Note: the PDK is modified. The flow below ran on IHP SG13G2 with a modified .lib file, in which the cells' delays, pin capacitances and power were randomly rescaled. The results are therefore not those of the original IHP SG13G2. The other PDK files (.lef, .gds, wire RC) are unchanged.

**src/rtl/riscv_fetch_ctrl_pkg.sv**
```systemverilog
// Shared fetch-stage types: FSM state encoding and next-pc source select.
package riscv_constants;

    typedef enum logic [2:0] {
        FETCH_IDLE,
        FETCH_REQ,
        FETCH_WAIT,
        FETCH_HOLD,
        FETCH_DROP,
        FETCH_HALT
    } fetch_state_e;

    typedef enum logic [2:0] {
        PC_SEL_HOLD,
        PC_SEL_SEQ,
        PC_SEL_REDIRECT,
        PC_SEL_TRAP,
        PC_SEL_MRET,
        PC_SEL_HALT
    } pc_sel_e;

    localparam int unsigned INST_BYTES = 4;

    // Any source other than hold/sequential throws away in-flight fetch work.
    function automatic logic is_flush(input pc_sel_e sel);
        return (sel != PC_SEL_HOLD) && (sel != PC_SEL_SEQ);
    endfunction

endpackage

```
**src/rtl/riscv_fetch_next_pc.sv**
```systemverilog
// Combinational next-pc priority select: ecall > mret > redirect > sequential.
// RISCV_FETCH_TRAP_EN enables trap vectoring and mret; otherwise ecall requests a halt.
module riscv_fetch_next_pc
    import riscv_constants::*;
#(
    parameter int WORD_LENGTH = 32
) (
    input  logic                   ecall,
    input  logic                   mret,
    input  logic                   redirect_valid,
    input  logic                   seq_adv,
    input  logic [WORD_LENGTH-1:0] redirect_addr,
    input  logic [WORD_LENGTH-1:0] mtvec_addr,
    input  logic [WORD_LENGTH-1:0] mepc,
    input  logic [WORD_LENGTH-1:0] pc,
    output pc_sel_e                pc_sel,
    output logic [WORD_LENGTH-1:0] next_pc
);

    logic trap_hit;
    logic mret_hit;
    logic halt_hit;

`ifdef RISCV_FETCH_TRAP_EN
    assign trap_hit = ecall;
    assign mret_hit = mret;
    assign halt_hit = 1'b0;
`else
    logic unused_mret;
    assign unused_mret = mret;
    assign trap_hit    = 1'b0;
    assign mret_hit    = 1'b0;
    assign halt_hit    = ecall;
`endif

    always_comb begin
        pc_sel  = PC_SEL_HOLD;
        next_pc = pc;
        if (halt_hit) begin
            pc_sel = PC_SEL_HALT;
        end else if (trap_hit) begin
            pc_sel  = PC_SEL_TRAP;
            next_pc = mtvec_addr;
        end else if (mret_hit) begin
            pc_sel  = PC_SEL_MRET;
            next_pc = mepc;
        end else if (redirect_valid) begin
            pc_sel  = PC_SEL_REDIRECT;
            next_pc = redirect_addr;
        end else if (seq_adv) begin
            pc_sel  = PC_SEL_SEQ;
            next_pc = pc + WORD_LENGTH'(INST_BYTES);
        end
    end

endmodule

```
**src/rtl/riscv_fetch_ctrl.sv**
```systemverilog
// Instruction fetch controller: single-outstanding imem requests, valid/ready to decode, flushes.
// Trap handling (ecall/mret vectoring) is built only with RISCV_FETCH_TRAP_EN defined.
module riscv_fetch_ctrl
    import riscv_constants::*;
#(
    parameter int                     WORD_LENGTH  = 32,
    parameter logic [WORD_LENGTH-1:0] RESET_VECTOR = '0
) (
    input  logic                   clk,
    input  logic                   x_reset,
    output logic                   imem_req,
    output logic [WORD_LENGTH-1:0] imem_addr,
    input  logic                   imem_gnt,
    input  logic                   imem_rvalid,
    input  logic [WORD_LENGTH-1:0] imem_rdata,
    output logic                   inst_valid,
    output logic [WORD_LENGTH-1:0] inst,
    output logic [WORD_LENGTH-1:0] inst_pc,
    input  logic                   inst_ready,
    input  logic                   redirect_valid,
    input  logic [WORD_LENGTH-1:0] redirect_addr,
    input  logic                   ecall,
    input  logic [WORD_LENGTH-1:0] ecall_pc,
    input  logic [WORD_LENGTH-1:0] mtvec_addr,
    input  logic                   mret,
    output logic [WORD_LENGTH-1:0] mepc_out,
    output logic                   halted
);

    fetch_state_e           state_q, state_d;
    logic [WORD_LENGTH-1:0] pc_q, pc_d;
    logic [WORD_LENGTH-1:0] inst_q, inst_d;
    logic [WORD_LENGTH-1:0] inst_pc_q, inst_pc_d;
    logic                   inst_valid_q, inst_valid_d;
    logic [WORD_LENGTH-1:0] mepc_q, mepc_d;
    logic                   halted_q, halted_d;

    pc_sel_e                pc_sel;
    logic [WORD_LENGTH-1:0] next_pc;
    logic                   active;
    logic                   flush;
    logic                   pending;

    riscv_fetch_next_pc #(.WORD_LENGTH(WORD_LENGTH)) u_next_pc (
        .ecall          (ecall),
        .mret           (mret),
        .redirect_valid (redirect_valid),
        .seq_adv        ((state_q == FETCH_WAIT) && imem_rvalid),
        .redirect_addr  (redirect_addr),
        .mtvec_addr     (mtvec_addr),
        .mepc           (mepc_q),
        .pc             (pc_q),
        .pc_sel         (pc_sel),
        .next_pc        (next_pc)
    );

    // Flush sources are only honoured once fetching has started and before a halt.
    assign active = (state_q == FETCH_REQ) || (state_q == FETCH_WAIT) ||
                    (state_q == FETCH_HOLD) || (state_q == FETCH_DROP);
    assign flush  = active && is_flush(pc_sel);

    // A granted-but-unanswered request must have its response swallowed.
    assign pending = ((state_q == FETCH_REQ) && imem_gnt) ||
                     (((state_q == FETCH_WAIT) || (state_q == FETCH_DROP)) && !imem_rvalid);

    always_comb begin
        state_d      = state_q;
        pc_d         = active ? next_pc : pc_q;
        inst_d       = inst_q;
        inst_pc_d    = inst_pc_q;
        inst_valid_d = inst_valid_q;
        mepc_d       = mepc_q;
        halted_d     = halted_q;

        case (state_q)
            FETCH_IDLE: state_d = FETCH_REQ;
            FETCH_REQ:  if (imem_gnt) state_d = FETCH_WAIT;
            FETCH_WAIT: begin
                if (imem_rvalid) begin
                    inst_d       = imem_rdata;
                    inst_pc_d    = pc_q;
                    inst_valid_d = 1'b1;
                    state_d      = FETCH_HOLD;
                end
            end
            FETCH_HOLD: begin
                if (inst_ready) begin
                    inst_valid_d = 1'b0;
                    state_d      = FETCH_REQ;
                end
            end
            FETCH_DROP: if (imem_rvalid) state_d = FETCH_REQ;
            default:    state_d = state_q;
        endcase

        if (flush) begin
            inst_d       = inst_q;
            inst_pc_d    = inst_pc_q;
            inst_valid_d = 1'b0;
            state_d      = pending ? FETCH_DROP : FETCH_REQ;
            if (pc_sel == PC_SEL_TRAP) mepc_d = ecall_pc;
            if (pc_sel == PC_SEL_HALT) begin
                state_d  = FETCH_HALT;
                halted_d = 1'b1;
            end
        end
    end

    always_ff @(posedge clk or negedge x_reset) begin
        if (!x_reset) begin
            state_q      <= FETCH_IDLE;
            pc_q         <= RESET_VECTOR;
            inst_q       <= '0;
            inst_pc_q    <= '0;
            inst_valid_q <= 1'b0;
            mepc_q       <= '0;
            halted_q     <= 1'b0;
        end else begin
            state_q      <= state_d;
            pc_q         <= pc_d;
            inst_q       <= inst_d;
            inst_pc_q    <= inst_pc_d;
            inst_valid_q <= inst_valid_d;
            mepc_q       <= mepc_d;
            halted_q     <= halted_d;
        end
    end

    assign imem_req   = (state_q == FETCH_REQ);
    assign imem_addr  = pc_q;
    assign inst_valid = inst_valid_q;
    assign inst       = inst_q;
    assign inst_pc    = inst_pc_q;
    assign mepc_out   = mepc_q;
    assign halted     = halted_q;

endmodule
```
**config.mk**
```make
export PLATFORM = ihp-sg13g2
export DESIGN_NAME = riscv_fetch_ctrl
export DESIGN_NICKNAME = d
export VERILOG_FILES = /design/src/rtl/riscv_fetch_ctrl_pkg.sv /design/src/rtl/riscv_fetch_next_pc.sv /design/src/rtl/riscv_fetch_ctrl.sv
export SDC_FILE = /design/constraint.sdc
export NUM_CORES = 1
export LEC_CHECK = 0
export ABC_AREA = 1
export BUFFER_PORTS_ARGS = -buffer_cell sg13g2_buf_2
export CAP_MARGIN = 10
export CORE_ASPECT_RATIO = 1.1
export CORE_MARGIN = 25
export CORE_UTILIZATION = 45
export CTS_CLUSTER_SIZE = 4
export DETAILED_ROUTE_END_ITERATION = 6
export LIB_FILES = /design/modified/sg13g2_stdcell_typ_1p20V_25C.lib
export PLACE_DENSITY = 0.83
export SETUP_SLACK_MARGIN = 0.15
export SLEW_MARGIN = 30
export SYNTH_ARGS = -nofsm -noshare
export SYNTH_HDL_FRONTEND = slang
export SYNTH_HIERARCHICAL = 1
export SYNTH_SLANG_ARGS = --single-unit
```
**constraint.sdc**
```tcl
create_clock -name clk -period 1.29 [get_ports clk]
set_input_delay 0.3225 -clock clk [delete_from_list [all_inputs] [get_ports clk]]
set_output_delay 0.3225 -clock clk [all_outputs]
set_load 0.005 [all_outputs]
```
**ihp-sg13g2_excerpts/config.mk**
```make
# From ihp-sg13g2/config.mk (excerpt)
# A value set with ?= is a default, which the design's own settings replace.
export DONT_USE_CELLS += \
sg13g2_lgcp_1 \
sg13g2_sighold \
sg13g2_slgcp_1 \
sg13g2_dfrbp_2
export IO_PLACER_V ?= Metal2
export IO_PLACER_H ?= Metal3
export MIN_ROUTING_LAYER    ?= Metal2
export MAX_ROUTING_LAYER    ?= Metal5
```
**ihp-sg13g2_excerpts/tech.lef**
```lef
# From ihp-sg13g2/lef/sg13g2_tech.lef (excerpt)
LAYER Metal1
  TYPE ROUTING ;
  DIRECTION HORIZONTAL ;
  PITCH 0.42 ;
  WIDTH 0.16 ;
END Metal1
LAYER Metal2
  TYPE ROUTING ;
  DIRECTION VERTICAL ;
  PITCH 0.48 ;
  WIDTH 0.20 ;
END Metal2
LAYER Metal3
  TYPE ROUTING ;
  DIRECTION HORIZONTAL ;
  PITCH 0.42 ;
  WIDTH 0.20 ;
END Metal3
LAYER Metal4
  TYPE ROUTING ;
  DIRECTION VERTICAL ;
  PITCH 0.48 ;
  WIDTH 0.20 ;
END Metal4
LAYER Metal5
  TYPE ROUTING ;
  DIRECTION HORIZONTAL ;
  PITCH 0.42 ;
  WIDTH 0.20 ;
END Metal5
# From ihp-sg13g2/lef/sg13g2_stdcell.lef (excerpt)
SITE CoreSite
  CLASS CORE ;
  SIZE 0.48 BY 3.78 ;
END CoreSite
```
**ihp-sg13g2_excerpts/setRC.tcl**
```tcl
# From ihp-sg13g2/setRC.tcl (excerpt)
# kohm/um and pF/um, for estimates until the routed wires are extracted.
set_layer_rc -layer Metal2 -resistance 2.53519E-03 -capacitance 1.69121E-04
set_layer_rc -layer Metal3 -resistance 1.54329E-03 -capacitance 1.82832E-04
set_layer_rc -layer Metal4 -resistance 6.31424E-04 -capacitance 1.66454E-04
set_layer_rc -layer Metal5 -resistance 6.84051E-04 -capacitance 8.57431E-05
set_wire_rc -signal -resistance 2.07259E-03 -capacitance 1.73072E-04
set_wire_rc -clock -resistance 2.48603E-03 -capacitance 1.44812E-04
```
**ihp-sg13g2_excerpts/modified/cells.lib**
```liberty
/* modified .lib (not the original values) */
/* Excerpt of the modified library that the flow read. It holds, for a selection of cell families,
   the type with the most total area after synthesis of the first run. Some cells of the worst setup
   path after layout of the first run are included. Delay tables are given for some arcs of that
   path, cut to the rows and columns near its slews and loads. Of an arc's conditions, only those
   that set its delay on the path are kept. Further tables are examples, with their first few index
   points only. Other cells, attributes and tables are omitted. */
/* /design/modified/sg13g2_stdcell_typ_1p20V_25C.lib (modified) */
library (sg13g2_stdcell_typ_1p20V_25C) {
  delay_model : table_lookup;
  capacitive_load_unit (1,pf);
  leakage_power_unit : "1pW";
  time_unit : "1ns";
  voltage_unit : "1V";
  nom_voltage : 1.2;
  power_lut_template (POWER_7x7ds1) {
    variable_1 : input_transition_time;
    variable_2 : total_output_net_capacitance;
  }
  lu_table_template (TIMING_DELAY_7x7ds1) {
    variable_1 : input_net_transition;
    variable_2 : total_output_net_capacitance;
  }
  power_lut_template (passive_POWER_7x1ds1) {
    variable_1 : input_transition_time;
  }
  cell (sg13g2_a21oi_1) {
    area : 9.072;
    cell_leakage_power : 65.2519;
    pin (Y) {
      direction : "output";
      function : "!((A1*A2)+B1)";
      timing () {
        related_pin : "B1";
        timing_sense : negative_unate;
        timing_type : combinational;
        when : "(A1 * !A2)";
        cell_rise (TIMING_DELAY_7x7ds1) {
          index_1 ("0.0186, 0.0966, 0.174");
          index_2 ("0.001, 0.0234");
          values ( \
            "0.024781, 0.0996139", \
            "0.0400256, 0.119347", \
            "0.0493152, 0.138165" \
          );
        }
      }
      internal_power () {
        related_pin : "B1";
        rise_power (POWER_7x7ds1) {
          index_1 ("0.0186, 0.0966, 0.174");
          index_2 ("0.001, 0.0234, 0.039");
          values ( \
            "0.00293236, 0.00351742, 0.00346345", \
            "0.00285463, 0.00319201, 0.00325482", \
            "0.00305599, 0.00309192, 0.00316972" \
          );
        }
      }
    }
    pin (A1) {
      direction : "input";
      capacitance : 0.00355643;
    }
    pin (A2) {
      direction : "input";
      capacitance : 0.0035984;
    }
    pin (B1) {
      direction : "input";
      capacitance : 0.00339638;
    }
  }
  cell (sg13g2_buf_1) {
    area : 7.2576;
    pin (X) {
      direction : "output";
      function : "A";
      timing () {
        related_pin : "A";
        timing_sense : positive_unate;
        timing_type : combinational;
        cell_fall (TIMING_DELAY_7x7ds1) {
          index_1 ("0.0186, 0.0966");
          index_2 ("0.001, 0.0234, 0.039");
          values ( \
            "0.0363618, 0.0744448, 0.0985141", \
            "0.0589821, 0.0980738, 0.122189" \
          );
        }
      }
    }
    pin (A) {
      direction : "input";
      capacitance : 0.00242183;
    }
  }
  cell (sg13g2_buf_8) {
    area : 23.5872;
    cell_leakage_power : 512.591;
    pin (X) {
      direction : "output";
      function : "A";
    }
    pin (A) {
      direction : "input";
      capacitance : 0.00916538;
    }
  }
  cell (sg13g2_dfrbpq_1) {
    area : 48.9888;
    cell_leakage_power : 224.627;
    pin (Q) {
      direction : "output";
      function : "IQ";
    }
    pin (CLK) {
      direction : "input";
      capacitance : 0.00224344;
      internal_power () {
        rise_power (passive_POWER_7x1ds1) {
          index_1 ("0.0186, 0.0966, 0.174");
          values ( \
            "0.010384, 0.0100209, 0.0100457" \
          );
        }
      }
    }
    pin (D) {
      direction : "input";
      capacitance : 0.00114989;
    }
    pin (RESET_B) {
      direction : "input";
      capacitance : 0.00412019;
    }
    ff (IQ,IQN) {
      clear : "RESET_B'";
      clocked_on : "CLK";
      next_state : "D";
    }
  }
  cell (sg13g2_dfrbpq_2) {
    area : 50.8032;
    pin (Q) {
      direction : "output";
      function : "IQ";
      timing () {
        related_pin : "CLK";
        timing_sense : non_unate;
        timing_type : rising_edge;
        cell_rise (TIMING_DELAY_7x7ds1) {
          index_1 ("0.0186, 0.0966");
          index_2 ("0.001, 0.0468");
          values ( \
            "0.149056, 0.212928", \
            "0.182475, 0.246339" \
          );
        }
      }
    }
    pin (CLK) {
      direction : "input";
      capacitance : 0.00225104;
    }
    pin (D) {
      direction : "input";
      capacitance : 0.00115286;
    }
    pin (RESET_B) {
      direction : "input";
      capacitance : 0.00415588;
    }
    ff (IQ,IQN) {
      clear : "RESET_B'";
      clocked_on : "CLK";
      next_state : "D";
    }
  }
  cell (sg13g2_inv_1) {
    area : 5.4432;
    cell_leakage_power : 25.2013;
    pin (Y) {
      direction : "output";
      function : "!(A)";
    }
    pin (A) {
      direction : "input";
      capacitance : 0.00237998;
    }
  }
  cell (sg13g2_inv_2) {
    area : 7.2576;
    pin (Y) {
      direction : "output";
      function : "!(A)";
      timing () {
        related_pin : "A";
        timing_sense : negative_unate;
        timing_type : combinational;
        cell_fall (TIMING_DELAY_7x7ds1) {
          index_1 ("0.0186, 0.0966, 0.174");
          index_2 ("0.001, 0.0468");
          values ( \
            "0.00951654, 0.0394168", \
            "0.01882, 0.064487", \
            "0.0236292, 0.0831545" \
          );
        }
      }
    }
    pin (A) {
      direction : "input";
      capacitance : 0.00471015;
    }
  }
  cell (sg13g2_mux2_1) {
    area : 18.144;
    cell_leakage_power : 128.096;
    pin (X) {
      direction : "output";
      function : "(!S*A0)+(S*A1)";
      timing () {
        related_pin : "A0";
        timing_sense : positive_unate;
        timing_type : combinational;
        cell_rise (TIMING_DELAY_7x7ds1) {
          index_1 ("0.0186, 0.0966, 0.174");
          index_2 ("0.001, 0.0234, 0.039");
          values ( \
            "0.0785401, 0.148746, 0.192875", \
            "0.113845, 0.184382, 0.228606", \
            "0.13787, 0.209294, 0.253661" \
          );
        }
      }
    }
    pin (A0) {
      direction : "input";
      capacitance : 0.00330885;
    }
    pin (A1) {
      direction : "input";
      capacitance : 0.00343269;
    }
    pin (S) {
      direction : "input";
      capacitance : 0.00600987;
    }
  }
  cell (sg13g2_nand2_1) {
    area : 7.2576;
    cell_leakage_power : 47.1224;
    pin (Y) {
      direction : "output";
      function : "!(A*B)";
    }
    pin (A) {
      direction : "input";
      capacitance : 0.0034054;
    }
    pin (B) {
      direction : "input";
      capacitance : 0.00351418;
    }
  }
  cell (sg13g2_nand2_2) {
    area : 10.8864;
    pin (Y) {
      direction : "output";
      function : "!(A*B)";
      timing () {
        related_pin : "A";
        timing_sense : negative_unate;
        timing_type : combinational;
        cell_fall (TIMING_DELAY_7x7ds1) {
          index_1 ("0.0186, 0.0966");
          index_2 ("0.001, 0.0468");
          values ( \
            "0.0194313, 0.0899409", \
            "0.0340649, 0.118919" \
          );
        }
      }
    }
    pin (A) {
      direction : "input";
      capacitance : 0.00659811;
    }
    pin (B) {
      direction : "input";
      capacitance : 0.00674149;
    }
  }
  cell (sg13g2_nor2_1) {
    area : 7.2576;
    cell_leakage_power : 56.388;
    pin (Y) {
      direction : "output";
      function : "!(A+B)";
      internal_power () {
        related_pin : "B";
        rise_power (POWER_7x7ds1) {
          index_1 ("0.0186, 0.0966, 0.174");
          index_2 ("0.001, 0.0234, 0.039");
          values ( \
            "0.00242614, 0.00287993, 0.00288265", \
            "0.00233554, 0.00260482, 0.0026434", \
            "0.0025029, 0.0025808, 0.00260147" \
          );
        }
      }
    }
    pin (A) {
      direction : "input";
      capacitance : 0.00249336;
    }
    pin (B) {
      direction : "input";
      capacitance : 0.00239363;
    }
  }
  cell (sg13g2_nor4_2) {
    area : 21.7728;
    pin (Y) {
      direction : "output";
      function : "!(A+B+C+D)";
      timing () {
        related_pin : "C";
        timing_sense : negative_unate;
        timing_type : combinational;
        cell_rise (TIMING_DELAY_7x7ds1) {
          index_1 ("0.0186, 0.0966, 0.174");
          index_2 ("0.001, 0.0468");
          values ( \
            "0.0594682, 0.238229", \
            "0.0748573, 0.255209", \
            "0.085202, 0.270996" \
          );
        }
      }
    }
    pin (A) {
      direction : "input";
      capacitance : 0.00472228;
    }
    pin (B) {
      direction : "input";
      capacitance : 0.00468807;
    }
    pin (C) {
      direction : "input";
      capacitance : 0.00465109;
    }
    pin (D) {
      direction : "input";
      capacitance : 0.00453786;
    }
  }
  cell (sg13g2_o21ai_1) {
    area : 9.072;
    cell_leakage_power : 69.652;
    pin (Y) {
      direction : "output";
      function : "!((A1+A2)*B1)";
      timing () {
        related_pin : "A2";
        timing_sense : negative_unate;
        timing_type : combinational;
        cell_rise (TIMING_DELAY_7x7ds1) {
          index_1 ("0.0186, 0.0966, 0.174");
          index_2 ("0.001, 0.0234");
          values ( \
            "0.0374296, 0.138473", \
            "0.0562543, 0.161275", \
            "0.0694669, 0.183549" \
          );
        }
      }
    }
    pin (A1) {
      direction : "input";
      capacitance : 0.00316926;
    }
    pin (A2) {
      direction : "input";
      capacitance : 0.00314016;
    }
    pin (B1) {
      direction : "input";
      capacitance : 0.00301705;
    }
  }
  cell (sg13g2_xnor2_1) {
    area : 14.5152;
    cell_leakage_power : 79.8545;
    pin (Y) {
      direction : "output";
      function : "!(A^B)";
    }
    pin (A) {
      direction : "input";
      capacitance : 0.00550935;
    }
    pin (B) {
      direction : "input";
      capacitance : 0.00498654;
    }
  }
  cell (sg13g2_xor2_1) {
    area : 14.5152;
    pin (X) {
      direction : "output";
      function : "(A^B)";
      timing () {
        related_pin : "B";
        timing_sense : positive_unate;
        timing_type : combinational;
        when : "!A";
        cell_fall (TIMING_DELAY_7x7ds1) {
          index_1 ("0.0186, 0.0966");
          index_2 ("0.001, 0.0234");
          values ( \
            "0.0761066, 0.133363", \
            "0.105447, 0.164062" \
          );
        }
      }
    }
    pin (A) {
      direction : "input";
      capacitance : 0.00563036;
    }
    pin (B) {
      direction : "input";
      capacitance : 0.0050329;
    }
  }
}
```
Results with the modified .lib:
The excerpt's cells in the synthesized netlist of the first run
Cells by type
  dfrbpq_1: count 133, area 6515.5 um2
  a21oi_1: count 125, area 1134.0 um2
  nor2_1: count 137, area 994.3 um2
  inv_1: count 127, area 691.3 um2
  mux2_1: count 34, area 616.9 um2
  buf_8: count 12, area 283.0 um2
  o21ai_1: count 25, area 226.8 um2
  nand2_1: count 29, area 210.5 um2
  buf_1: count 10, area 72.6 um2
  xnor2_1: count 4, area 58.1 um2
  nor4_2: count 2, area 43.5 um2
  nand2_2: count 3, area 32.7 um2
  inv_2: count 3, area 21.8 um2
  xor2_1: count 1, area 14.5 um2
  types not in the excerpt (16): count 81, area 1004.7 um2
  all cells: count 726, area 11920.2 um2

Worst setup path after layout of the first run, arc by arc
Loads are pin plus wire capacitance. Wire resistance can move a delay away from a plain table lookup.
Start of the path
  path kind: register to register
  launch clock arrival: 0.2429 ns
Arcs
  dfrbpq_2: timing arc CLK -> Q, transitions rise -> rise, input wire delay 0.0000 ns, input transition 0.0151 ns, fanout 4, load capacitance 0.0174 pF, arc delay 0.1703 ns, arrival at the output 0.4132 ns
  inv_2: timing arc A -> Y, transitions rise -> fall, input wire delay 0.0002 ns, input transition 0.0427 ns, fanout 3, load capacitance 0.0138 pF, arc delay 0.0220 ns, arrival at the output 0.4354 ns
  nor2_2: timing arc B -> Y, transitions fall -> rise, input wire delay 0.0002 ns, input transition 0.0166 ns, fanout 2, load capacitance 0.0135 pF, arc delay 0.0444 ns, arrival at the output 0.4800 ns
  nand2_2: timing arc A -> Y, transitions rise -> fall, input wire delay 0.0002 ns, input transition 0.0464 ns, fanout 3, load capacitance 0.0142 pF, arc delay 0.0464 ns, arrival at the output 0.5266 ns
  nor2_2: timing arc B -> Y, transitions fall -> rise, input wire delay 0.0001 ns, input transition 0.0395 ns, fanout 3, load capacitance 0.0170 pF, arc delay 0.0569 ns, arrival at the output 0.5836 ns
  nand2_2: timing arc B -> Y, transitions rise -> fall, input wire delay 0.0002 ns, input transition 0.0567 ns, fanout 2, load capacitance 0.0120 pF, arc delay 0.0493 ns, arrival at the output 0.6331 ns
  nor2_2: timing arc A -> Y, transitions fall -> rise, input wire delay 0.0002 ns, input transition 0.0405 ns, fanout 4, load capacitance 0.0202 pF, arc delay 0.0681 ns, arrival at the output 0.7014 ns
  nand2_2: timing arc B -> Y, transitions rise -> fall, input wire delay 0.0005 ns, input transition 0.0643 ns, fanout 3, load capacitance 0.0192 pF, arc delay 0.0630 ns, arrival at the output 0.7648 ns
  nor4_2: timing arc C -> Y, transitions fall -> rise, input wire delay 0.0004 ns, input transition 0.0494 ns, fanout 1, load capacitance 0.0042 pF, arc delay 0.0780 ns, arrival at the output 0.8432 ns
  buf_2: timing arc A -> X, transitions rise -> rise, input wire delay 0.0000 ns, input transition 0.0649 ns, fanout 3, load capacitance 0.0200 pF, arc delay 0.0742 ns, arrival at the output 0.9174 ns
  nand3_1: timing arc A -> Y, transitions rise -> fall, input wire delay 0.0003 ns, input transition 0.0358 ns, fanout 2, load capacitance 0.0114 pF, arc delay 0.0798 ns, arrival at the output 0.9975 ns
  buf_1: timing arc A -> X, transitions fall -> fall, input wire delay 0.0001 ns, input transition 0.0809 ns, fanout 1, load capacitance 0.0082 pF, arc delay 0.0669 ns, arrival at the output 1.0645 ns
  xor2_1: timing arc B -> X, transitions fall -> fall, input wire delay 0.0001 ns, input transition 0.0247 ns, fanout 1, load capacitance 0.0041 pF, arc delay 0.0863 ns, arrival at the output 1.1509 ns
  o21ai_1: timing arc A2 -> Y, transitions fall -> rise, input wire delay 0.0000 ns, input transition 0.0505 ns, fanout 1, load capacitance 0.0034 pF, arc delay 0.0562 ns, arrival at the output 1.2071 ns
  nor2_1: timing arc B -> Y, transitions rise -> fall, input wire delay 0.0000 ns, input transition 0.0479 ns, fanout 1, load capacitance 0.0043 pF, arc delay 0.0253 ns, arrival at the output 1.2325 ns
  a21oi_1: timing arc B1 -> Y, transitions fall -> rise, input wire delay 0.0000 ns, input transition 0.0220 ns, fanout 1, load capacitance 0.0020 pF, arc delay 0.0288 ns, arrival at the output 1.2613 ns
At the end point
  arrival time: 1.2613 ns
  data required time: 1.4310 ns
  setup slack: 0.1697 ns

Results with the modified .lib:
==> summary.txt, run 1 <==
Launching instance or port of the critical path = state_q[1]$_DFFE_PN0P_
Vias per inst = 5.59
Violated checks = fanout limit
Area of combinational cells with multiple inputs = 4190 µm²
Nature of the critical path startpoint = flop
Number of storage elements in the synthesis netlist = 133
Standby leakage power = 0.373 µW
Crit Reg-Reg Endpoint = imem_addr[23]$_DFFE_PN0P_
Fraction of power consumed by the clock network = 31.9%
Launching point of the worst reg2reg path = state_q[1]$_DFFE_PN0P_
Count of nets left with antenna violations after detail routing = 0
Drt pass-1 iters = 5
Overall routed net length = 29200 µm
Vias in the first global route = 5999
Slew @ Worst Pin = 0.164 ns
Number of buffers inserted during clock tree synthesis = 49
Fraction of layout cells with a size suffix above 1 = 32.9%
Number of antenna violations at the first check in global routing = 0
Count of warnings emitted by yosys = 4
Cell Area, Placed = 14100 µm²
Sequential Power Share = 41.4%
Crit path capture type = flop
Number of clock sinks = 133
Wire length of the first global-routing pass = 42500 µm
Worst slack on hold paths = 0.185 ns
Area growth from synthesis to layout = 32.9%
Ports placed on the boundary = 267
Data required time of the worst path = 1.43 ns
Final Hold Fails = 0
Clock Skew = 0.00475 ns
Detailed placement HPWL = 23500 µm
Post-layout min period = 1.12 ns
Sequential share of the synthesized area = 54.7%
Crit path arrival time = 1.26 ns
Buffers added on ports = 233
Cell count after placement = 1006
Slew margin rel. = 93.5%
Remaining DRCs = 0
Count of endpoints failing setup in the final report = 0
Register area = 6520 µm²
Clock latency at the later pin of the worst-skew pair = 0.25 ns
Cell count of the worst reg-to-reg path = 15
Maximum clock rate = 893 MHz
Unrepaired setup endpoints after global routing = true
Die extent in y = 221 µm
Routability-driven placement congestion ratio = 0.589
Setup TNS = 0 ns
Number of non-filler instances in the completed layout = 1074
Fin area = 15800 µm²
Most used cells in the layout excluding fill and tap cells = sg13g2_buf_2 (251), sg13g2_dfrbpq_1 (131), sg13g2_inv_1 (127)
Maximum number of pins on one net before global-route repair = 17
Core Util, Final = 61.6%
CP max FO = 4
Mean cell area of the mapped netlist = 16.4 µm²
Post-route clock period utilization = 86.8%
Class of the tightest hold or removal check = in -> reg
Number of placement rows = 44
Pins over their fanout limit = 1
Netlist Area Pre-Place = 11900 µm²
Cell count after synthesis = 726
Yosys cell types = 30
Tap cell count = 0
Clock slew at the register clock pins of the worst setup and hold paths = 0.02 ns
Die Span X = 205 µm
Predominant post-synthesis flop cell = sg13g2_dfrbpq_1
CTS tree = built
Internal power of the cells = 16100 µW
Destination of the critical timing path = imem_addr[23]$_DFFE_PN0P_
Diode insertion count for antenna repair = 0
Fin. max-slew vios = 0
Gate power share = 26.7%
Crit Path Category = reg -> reg
Level count of the clock H-tree = 5
Switch share = 23.2%
Register-to-register setup slack = 0.17 ns
Overall global routing resource usage = 8.35%
Core Region = 25700 µm²
Detailed router's first-iteration violation count = 356
Worst ir drop on vdd = 28500 µV
Status = complete, but fails checks
Overall die area = 45300 µm²
CTS root buf = sg13g2_buf_8
Average routed wire per standard cell = 27.2 µm
Clock Path Buffers = 3
Effective utilization at floorplan = 46.4%
Number of fill cells in the layout = 1310
Number of nets in the layout = 1207
Net count of the mapped netlist = 862
MaxCap Viol Count = 0
Vias = 6002
Remaining global-route overflow = 0
Power density over the cells = 1320 nW/µm²
Switching power of the nets = 4870 µW
Most common library cell in the layout ignoring fill and taps = sg13g2_buf_2
[flip-flops by register name, summed over array words and instances (netlist names)]
name and count:
inst_pc 32, inst_valid 1, mepc_out 32, state_q 3, halted 1, inst 32
imem_addr 32
[metal layers]
layer	up-vias	routed length, µm	track usage, %
Metal5	-	17	0
Metal1	3148	-	-
Metal3	160	12600	12.9
Metal2	2692	15700	21.2
Metal4	2	1010	0.322
[Yosys cell counts (2+ instances only)]
cell type        instances  area share (%)
sg13g2_nand2_2           3            0.27
sg13g2_buf_16            4             1.5
sg13g2_a221oi_1          7            0.85
sg13g2_inv_1           127             5.8
sg13g2_nor3_2            2            0.27
sg13g2_a21oi_1         125             9.5
sg13g2_a21o_1            5            0.53
sg13g2_xnor2_1           4            0.49
sg13g2_nor4_1            2            0.18
sg13g2_buf_1            10            0.61
sg13g2_inv_2             3            0.18
sg13g2_nor3_1           18             1.4
sg13g2_mux2_1           34             5.2
sg13g2_buf_2             8            0.61
sg13g2_dfrbpq_1        133              55
sg13g2_a22oi_1          12             1.1
sg13g2_o21ai_1          25             1.9
sg13g2_nor2_1          137             8.3
sg13g2_nand3_1           7            0.53
sg13g2_nor4_2            2            0.37
sg13g2_nor2_2            8            0.73
sg13g2_buf_8            12             2.4
sg13g2_nor2b_1           3            0.23
sg13g2_nand2_1          29             1.8
[cell families (layout without fill, tap and decap cells)]
family | after synthesis | in the layout | synth area share (%)
simple gates | 215 | 215 | 14.4
compound gates | 174 | 174 | 13.9
buf+inv | 165 | 513 | 11.2
flops | 133 | 133 | 54.7
mux | 34 | 34 | 5.18
xor+xnor | 5 | 5 | 0.609
[stage by stage]
stage               total power [µW]  setup WS, ns
detailed placement             14200       0.00972
finish                         21000         0.170
floorplan                      11300         0.127
global route                   22000        0.0829
CTS                            21000         0.149
global placement               14000        0.0413
[worst max-delay path, cell delays in order (launching register included)]
cell             delay, ns
sg13g2_dfrbpq_2       0.17
sg13g2_inv_2          0.02
sg13g2_nor2_2         0.04
sg13g2_nand2_2        0.05
sg13g2_nor2_2         0.06
sg13g2_nand2_2        0.05
sg13g2_nor2_2         0.07
sg13g2_nand2_2        0.06
sg13g2_nor4_2         0.08
sg13g2_buf_2          0.07
sg13g2_nand3_1        0.08
sg13g2_buf_1          0.07
sg13g2_xor2_1         0.09
sg13g2_o21ai_1        0.06
sg13g2_nor2_1         0.03
sg13g2_a21oi_1        0.03
[worst min-delay path by stage]
stage / startpoint / endpoint / slack, ns / cells after the start
after global placement: halted$_DFFE_PN0P_ / halted$_DFFE_PN0P_ / 0.22 / 2
final: ecall_pc[0] / mepc_out[0]$_DFFE_PN0P_ / 0.19 / 3
after detailed placement: halted$_DFFE_PN0P_ / halted$_DFFE_PN0P_ / 0.23 / 2
after global routing: ecall_pc[0] / mepc_out[0]$_DFFE_PN0P_ / 0.16 / 3
after floorplan: halted$_DFFE_PN0P_ / halted$_DFFE_PN0P_ / 0.22 / 2
after CTS: ecall_pc[21] / mepc_out[21]$_DFFE_PN0P_ / 0.16 / 3
[layout make-up]
cell class	count	area share [%]
Sequential cell	133	41.2
Timing Repair Buffer	329	18.1
Clock buffer	49	9.49
Multi-Input combinational cell	428	26.5
Clock inverter	5	0.172
Inverter	130	4.65
[timing repair]
item / CTS / global route
cloned: 0 / 0
resized for setup: 7 / 28
setup buffers: 0 / 14
setup endpoints to repair: 15 / 18
hold buffers: 0 / 0
pin swaps: 2 / 20
[power groups by stage]
stage | sequential (µW) | combinational [µW] | clock, µW
after floorplan | 8550 | 2700 | 0
after global placement | 8610 | 5390 | 0
after detailed placement | 8680 | 5530 | 0
after CTS | 8690 | 5560 | 6750
after global routing | 8850 | 6210 | 6970
final | 8680 | 5600 | 6700
Note: power is estimated with default switching activity, not from simulation.
==> inputs of run 2 (changes only) <==
- CORE_ASPECT_RATIO: 1.1 -> unset
- CORE_UTILIZATION: 45 -> 40
- PLACE_DENSITY: 0.83 -> 0.76
Results with the modified .lib:
==> run 2 against run 1 <==
Against the previous run: the flow still finishes with violations (fanout limit); global-route usage down 0.59 points; critical path depth up 2; total power down 0.30%; die area up 9.5%; largest power group unchanged.
==> summary.txt, run 2 (synthesized netlist as in run 1, its figures left out) <==
Worst slack on hold paths = 0.185 ns (about the same)
Most common library cell in the layout ignoring fill and taps = sg13g2_buf_2 (unchanged)
Overall routed net length = 29300 µm (was 29200 µm)
Routability-driven placement congestion ratio = 0.548 (was 0.589)
Most used cells in the layout excluding fill and tap cells = sg13g2_buf_2 (242), sg13g2_nor2_1 (132), sg13g2_dfrbpq_1 (131) (was sg13g2_buf_2 (251), sg13g2_dfrbpq_1 (131), sg13g2_inv_1 (127))
Vias per inst = 5.46 (was 5.59)
Tap cell count = 0 (unchanged)
CP dominant cell by count = sg13g2_nor2_2
CTS tree = built (unchanged)
Power density over the cells = 1310 nW/µm² (was 1320 nW/µm²)
Register area = 6520 µm² (unchanged)
Post-cts hold buffer count = 0 (unchanged)
Detailed router's first-iteration violation count = 294 (was 356)
Wire length of the first global-routing pass = 43000 µm (was 42500 µm)
Average routed wire per standard cell = 27.0 µm (was 27.2 µm)
Power after layout = 20900 µW (was 21000 µW)
Buffers added on ports = 233 (unchanged)
CTS root buf = sg13g2_buf_8 (unchanged)
Slew margin rel. = 93.0% (was 93.5%)
Number of placement rows = 45 (was 44)
CP max FO = 5 (was 4)
Overall global routing resource usage = 7.76% (was 8.35%)
Number of buffer and inverter instances along the worst setup path = 3 (unchanged)
Count of endpoints failing setup in the final report = 0 (unchanged)
Crit path capture type = flop (unchanged)
Diode insertion count for antenna repair = 0 (unchanged)
Clock Skew = 0.00418 ns (was 0.00475 ns)
Ports placed on the boundary = 267 (unchanged)
Crit path arrival time = 1.24 ns (was 1.26 ns)
Slew @ Worst Pin = 0.175 ns (was 0.164 ns)
Worst ir drop on vdd = 18400 µV (was 28500 µV)
Clock latency at the later pin of the worst-skew pair = 0.24 ns (was 0.25 ns)
Drt pass-1 iters = 5 (unchanged)
Maximum clock rate = 910 MHz (was 893 MHz)
Violated checks = fanout limit (unchanged)
Die extent in y = 223 µm (was 221 µm)
Count of nets left with antenna violations after detail routing = 0 (unchanged)
Number of fill cells in the layout = 1646 (was 1310)
Post-route clock period utilization = 85.2% (was 86.8%)
Placement Setup Slack = 0.0324 ns (was 0.00972 ns)
Number of nets in the layout = 1219 (was 1207)
Overall die area = 49600 µm² (was 45300 µm²)
Number of buffers inserted during clock tree synthesis = 49 (unchanged)
Fraction of layout cells with a size suffix above 1 = 30.5% (was 32.9%)
Setup TNS = 0 ns (unchanged)
Slowest Stage Delay on Critical Path = 0.17 ns (about the same)
Die Span X = 223 µm (was 205 µm)
Core Region = 29200 µm² (was 25700 µm²)
Vias = 5925 (was 6002)
Vias in the first global route = 6073 (was 5999)
Area growth from synthesis to layout = 33.6% (was 32.9%)
Level count of the clock H-tree = 5 (unchanged)
Unrepaired setup endpoints after global routing = true (unchanged)
Detailed placement HPWL = 23900 µm (was 23500 µm)
MaxCap Viol Count = 0 (unchanged)
Fin area = 15900 µm² (was 15800 µm²)
Clock Path Buffers = 3 (unchanged)
Pins over their fanout limit = 1 (unchanged)
Effective utilization at floorplan = 40.8% (was 46.4%)
Status = complete, but fails checks (unchanged)
Library cell contributing the largest single delay on the critical path = sg13g2_dfrbpq_2 (unchanged)
Number of antenna violations at the first check in global routing = 0 (unchanged)
Number of clock sinks = 133 (unchanged)
Crit path max-delay family = simple AND/OR/NAND/NOR gates (unchanged)
Post-layout min period = 1.10 ns (was 1.12 ns)
Standby leakage power = 0.467 µW (was 0.373 µW)
Remaining DRCs = 0 (unchanged)
Fin. max-slew vios = 0 (unchanged)
Crit Path Category = reg -> reg (unchanged)
Class of the tightest hold or removal check = in -> reg (unchanged)
Clock slew at the register clock pins of the worst setup and hold paths = 0.02 ns (about the same)
Remaining global-route overflow = 0 (unchanged)
Area of combinational cells with multiple inputs = 4110 µm² (was 4190 µm²)
Nature of the critical path startpoint = flop (unchanged)
Final Hold Fails = 0 (unchanged)
Maximum number of pins on one net before global-route repair = 17 (unchanged)
Data required time of the worst path = 1.43 ns (about the same)
Cell Area, Placed = 14200 µm² (was 14100 µm²)
CP cell instances = inv_4 > nor2_2 > nand2_2 > nor2_2 > nand2_2 > nor2_2 > nand2_2 > nor4_2 > nand3_1 > buf_2 > nor3_2 > a21oi_1 > nor2_2 > a21oi_2 > inv_2 > nor2_2 > a21oi_1 (was inv_2 > nor2_2 > nand2_2 > nor2_2 > nand2_2 > nor2_2 > nand2_2 > nor4_2 > buf_2 > nand3_1 > buf_1 > xor2_1 > o21ai_1 > nor2_1 > a21oi_1)
Setup slack after layout = 0.191 ns (was 0.170 ns)
[run 2: cell count changes in the layout (fill, tap and decap cells not counted), sizes merged]
cell  change
buf      +12
[run 2: cell type report]
cell class              instances  share of cell area (%)
flip-flops and latches        133                    40.9
inverters                     130                    4.59
multi-input cells             428                    25.8
clock buffers                  49                    9.44
repair buffers                341                    19.1
clock inverters                 5                   0.171
[run 2: stage by stage]
step	util, %	instances
finish	54.5	1086
global placement	48.6	1014
CTS	53.9	1068
floorplan	-	726
detailed placement	48.6	1014
global route	54.5	1086
[run 2: worst paths after layout]
kind                                   startpoint                        end  slack, ns  cells after the start
max in group asynchronous                 x_reset       inst[23]$_DFFE_PN0P_       0.67                      4
min                                  ecall_pc[21]   mepc_out[21]$_DFFE_PN0P_       0.18                      3
min reg2reg                    halted$_DFFE_PN0P_         halted$_DFFE_PN0P_       0.23                      2
max reg2reg                state_q[1]$_DFFE_PN0P_  imem_addr[30]$_DFFE_PN0P_       0.19                     17
min in group asynchronous                 x_reset    inst_pc[20]$_DFFE_PN0P_       0.24                      1
max                        state_q[1]$_DFFE_PN0P_  imem_addr[30]$_DFFE_PN0P_       0.19                     17
[run 2: what timing repair did]
action                                  4_1_cts  5_1_grt
setup buffers                                 0       18
endpoints found under the setup margin       15       18
pin swaps                                     1        9
endpoints found under the hold margin         0        0
resized for setup                             4        9
[run 2: routing by layer]
metal   routed length [µm]  vias to the layer above  GRT usage, %
Metal5                   0                        -             0
Metal4                 666                        0         0.144
Metal3               12900                       92          12.2
Metal2               15700                     2661          19.4
Metal1                   -                     3172             -
[run 2: worst min-delay path, cell delays in order]
cell,delay [ns]
sg13g2_buf_2,0.04
sg13g2_inv_1,0.02
sg13g2_a21oi_1,0.02
[run 2: power by group]
group / internal [µW] / switching [µW]
clock: 5240 / 1440
combinational: 3040 / 2500
sequential: 7830 / 854
total: 16100 / 4800
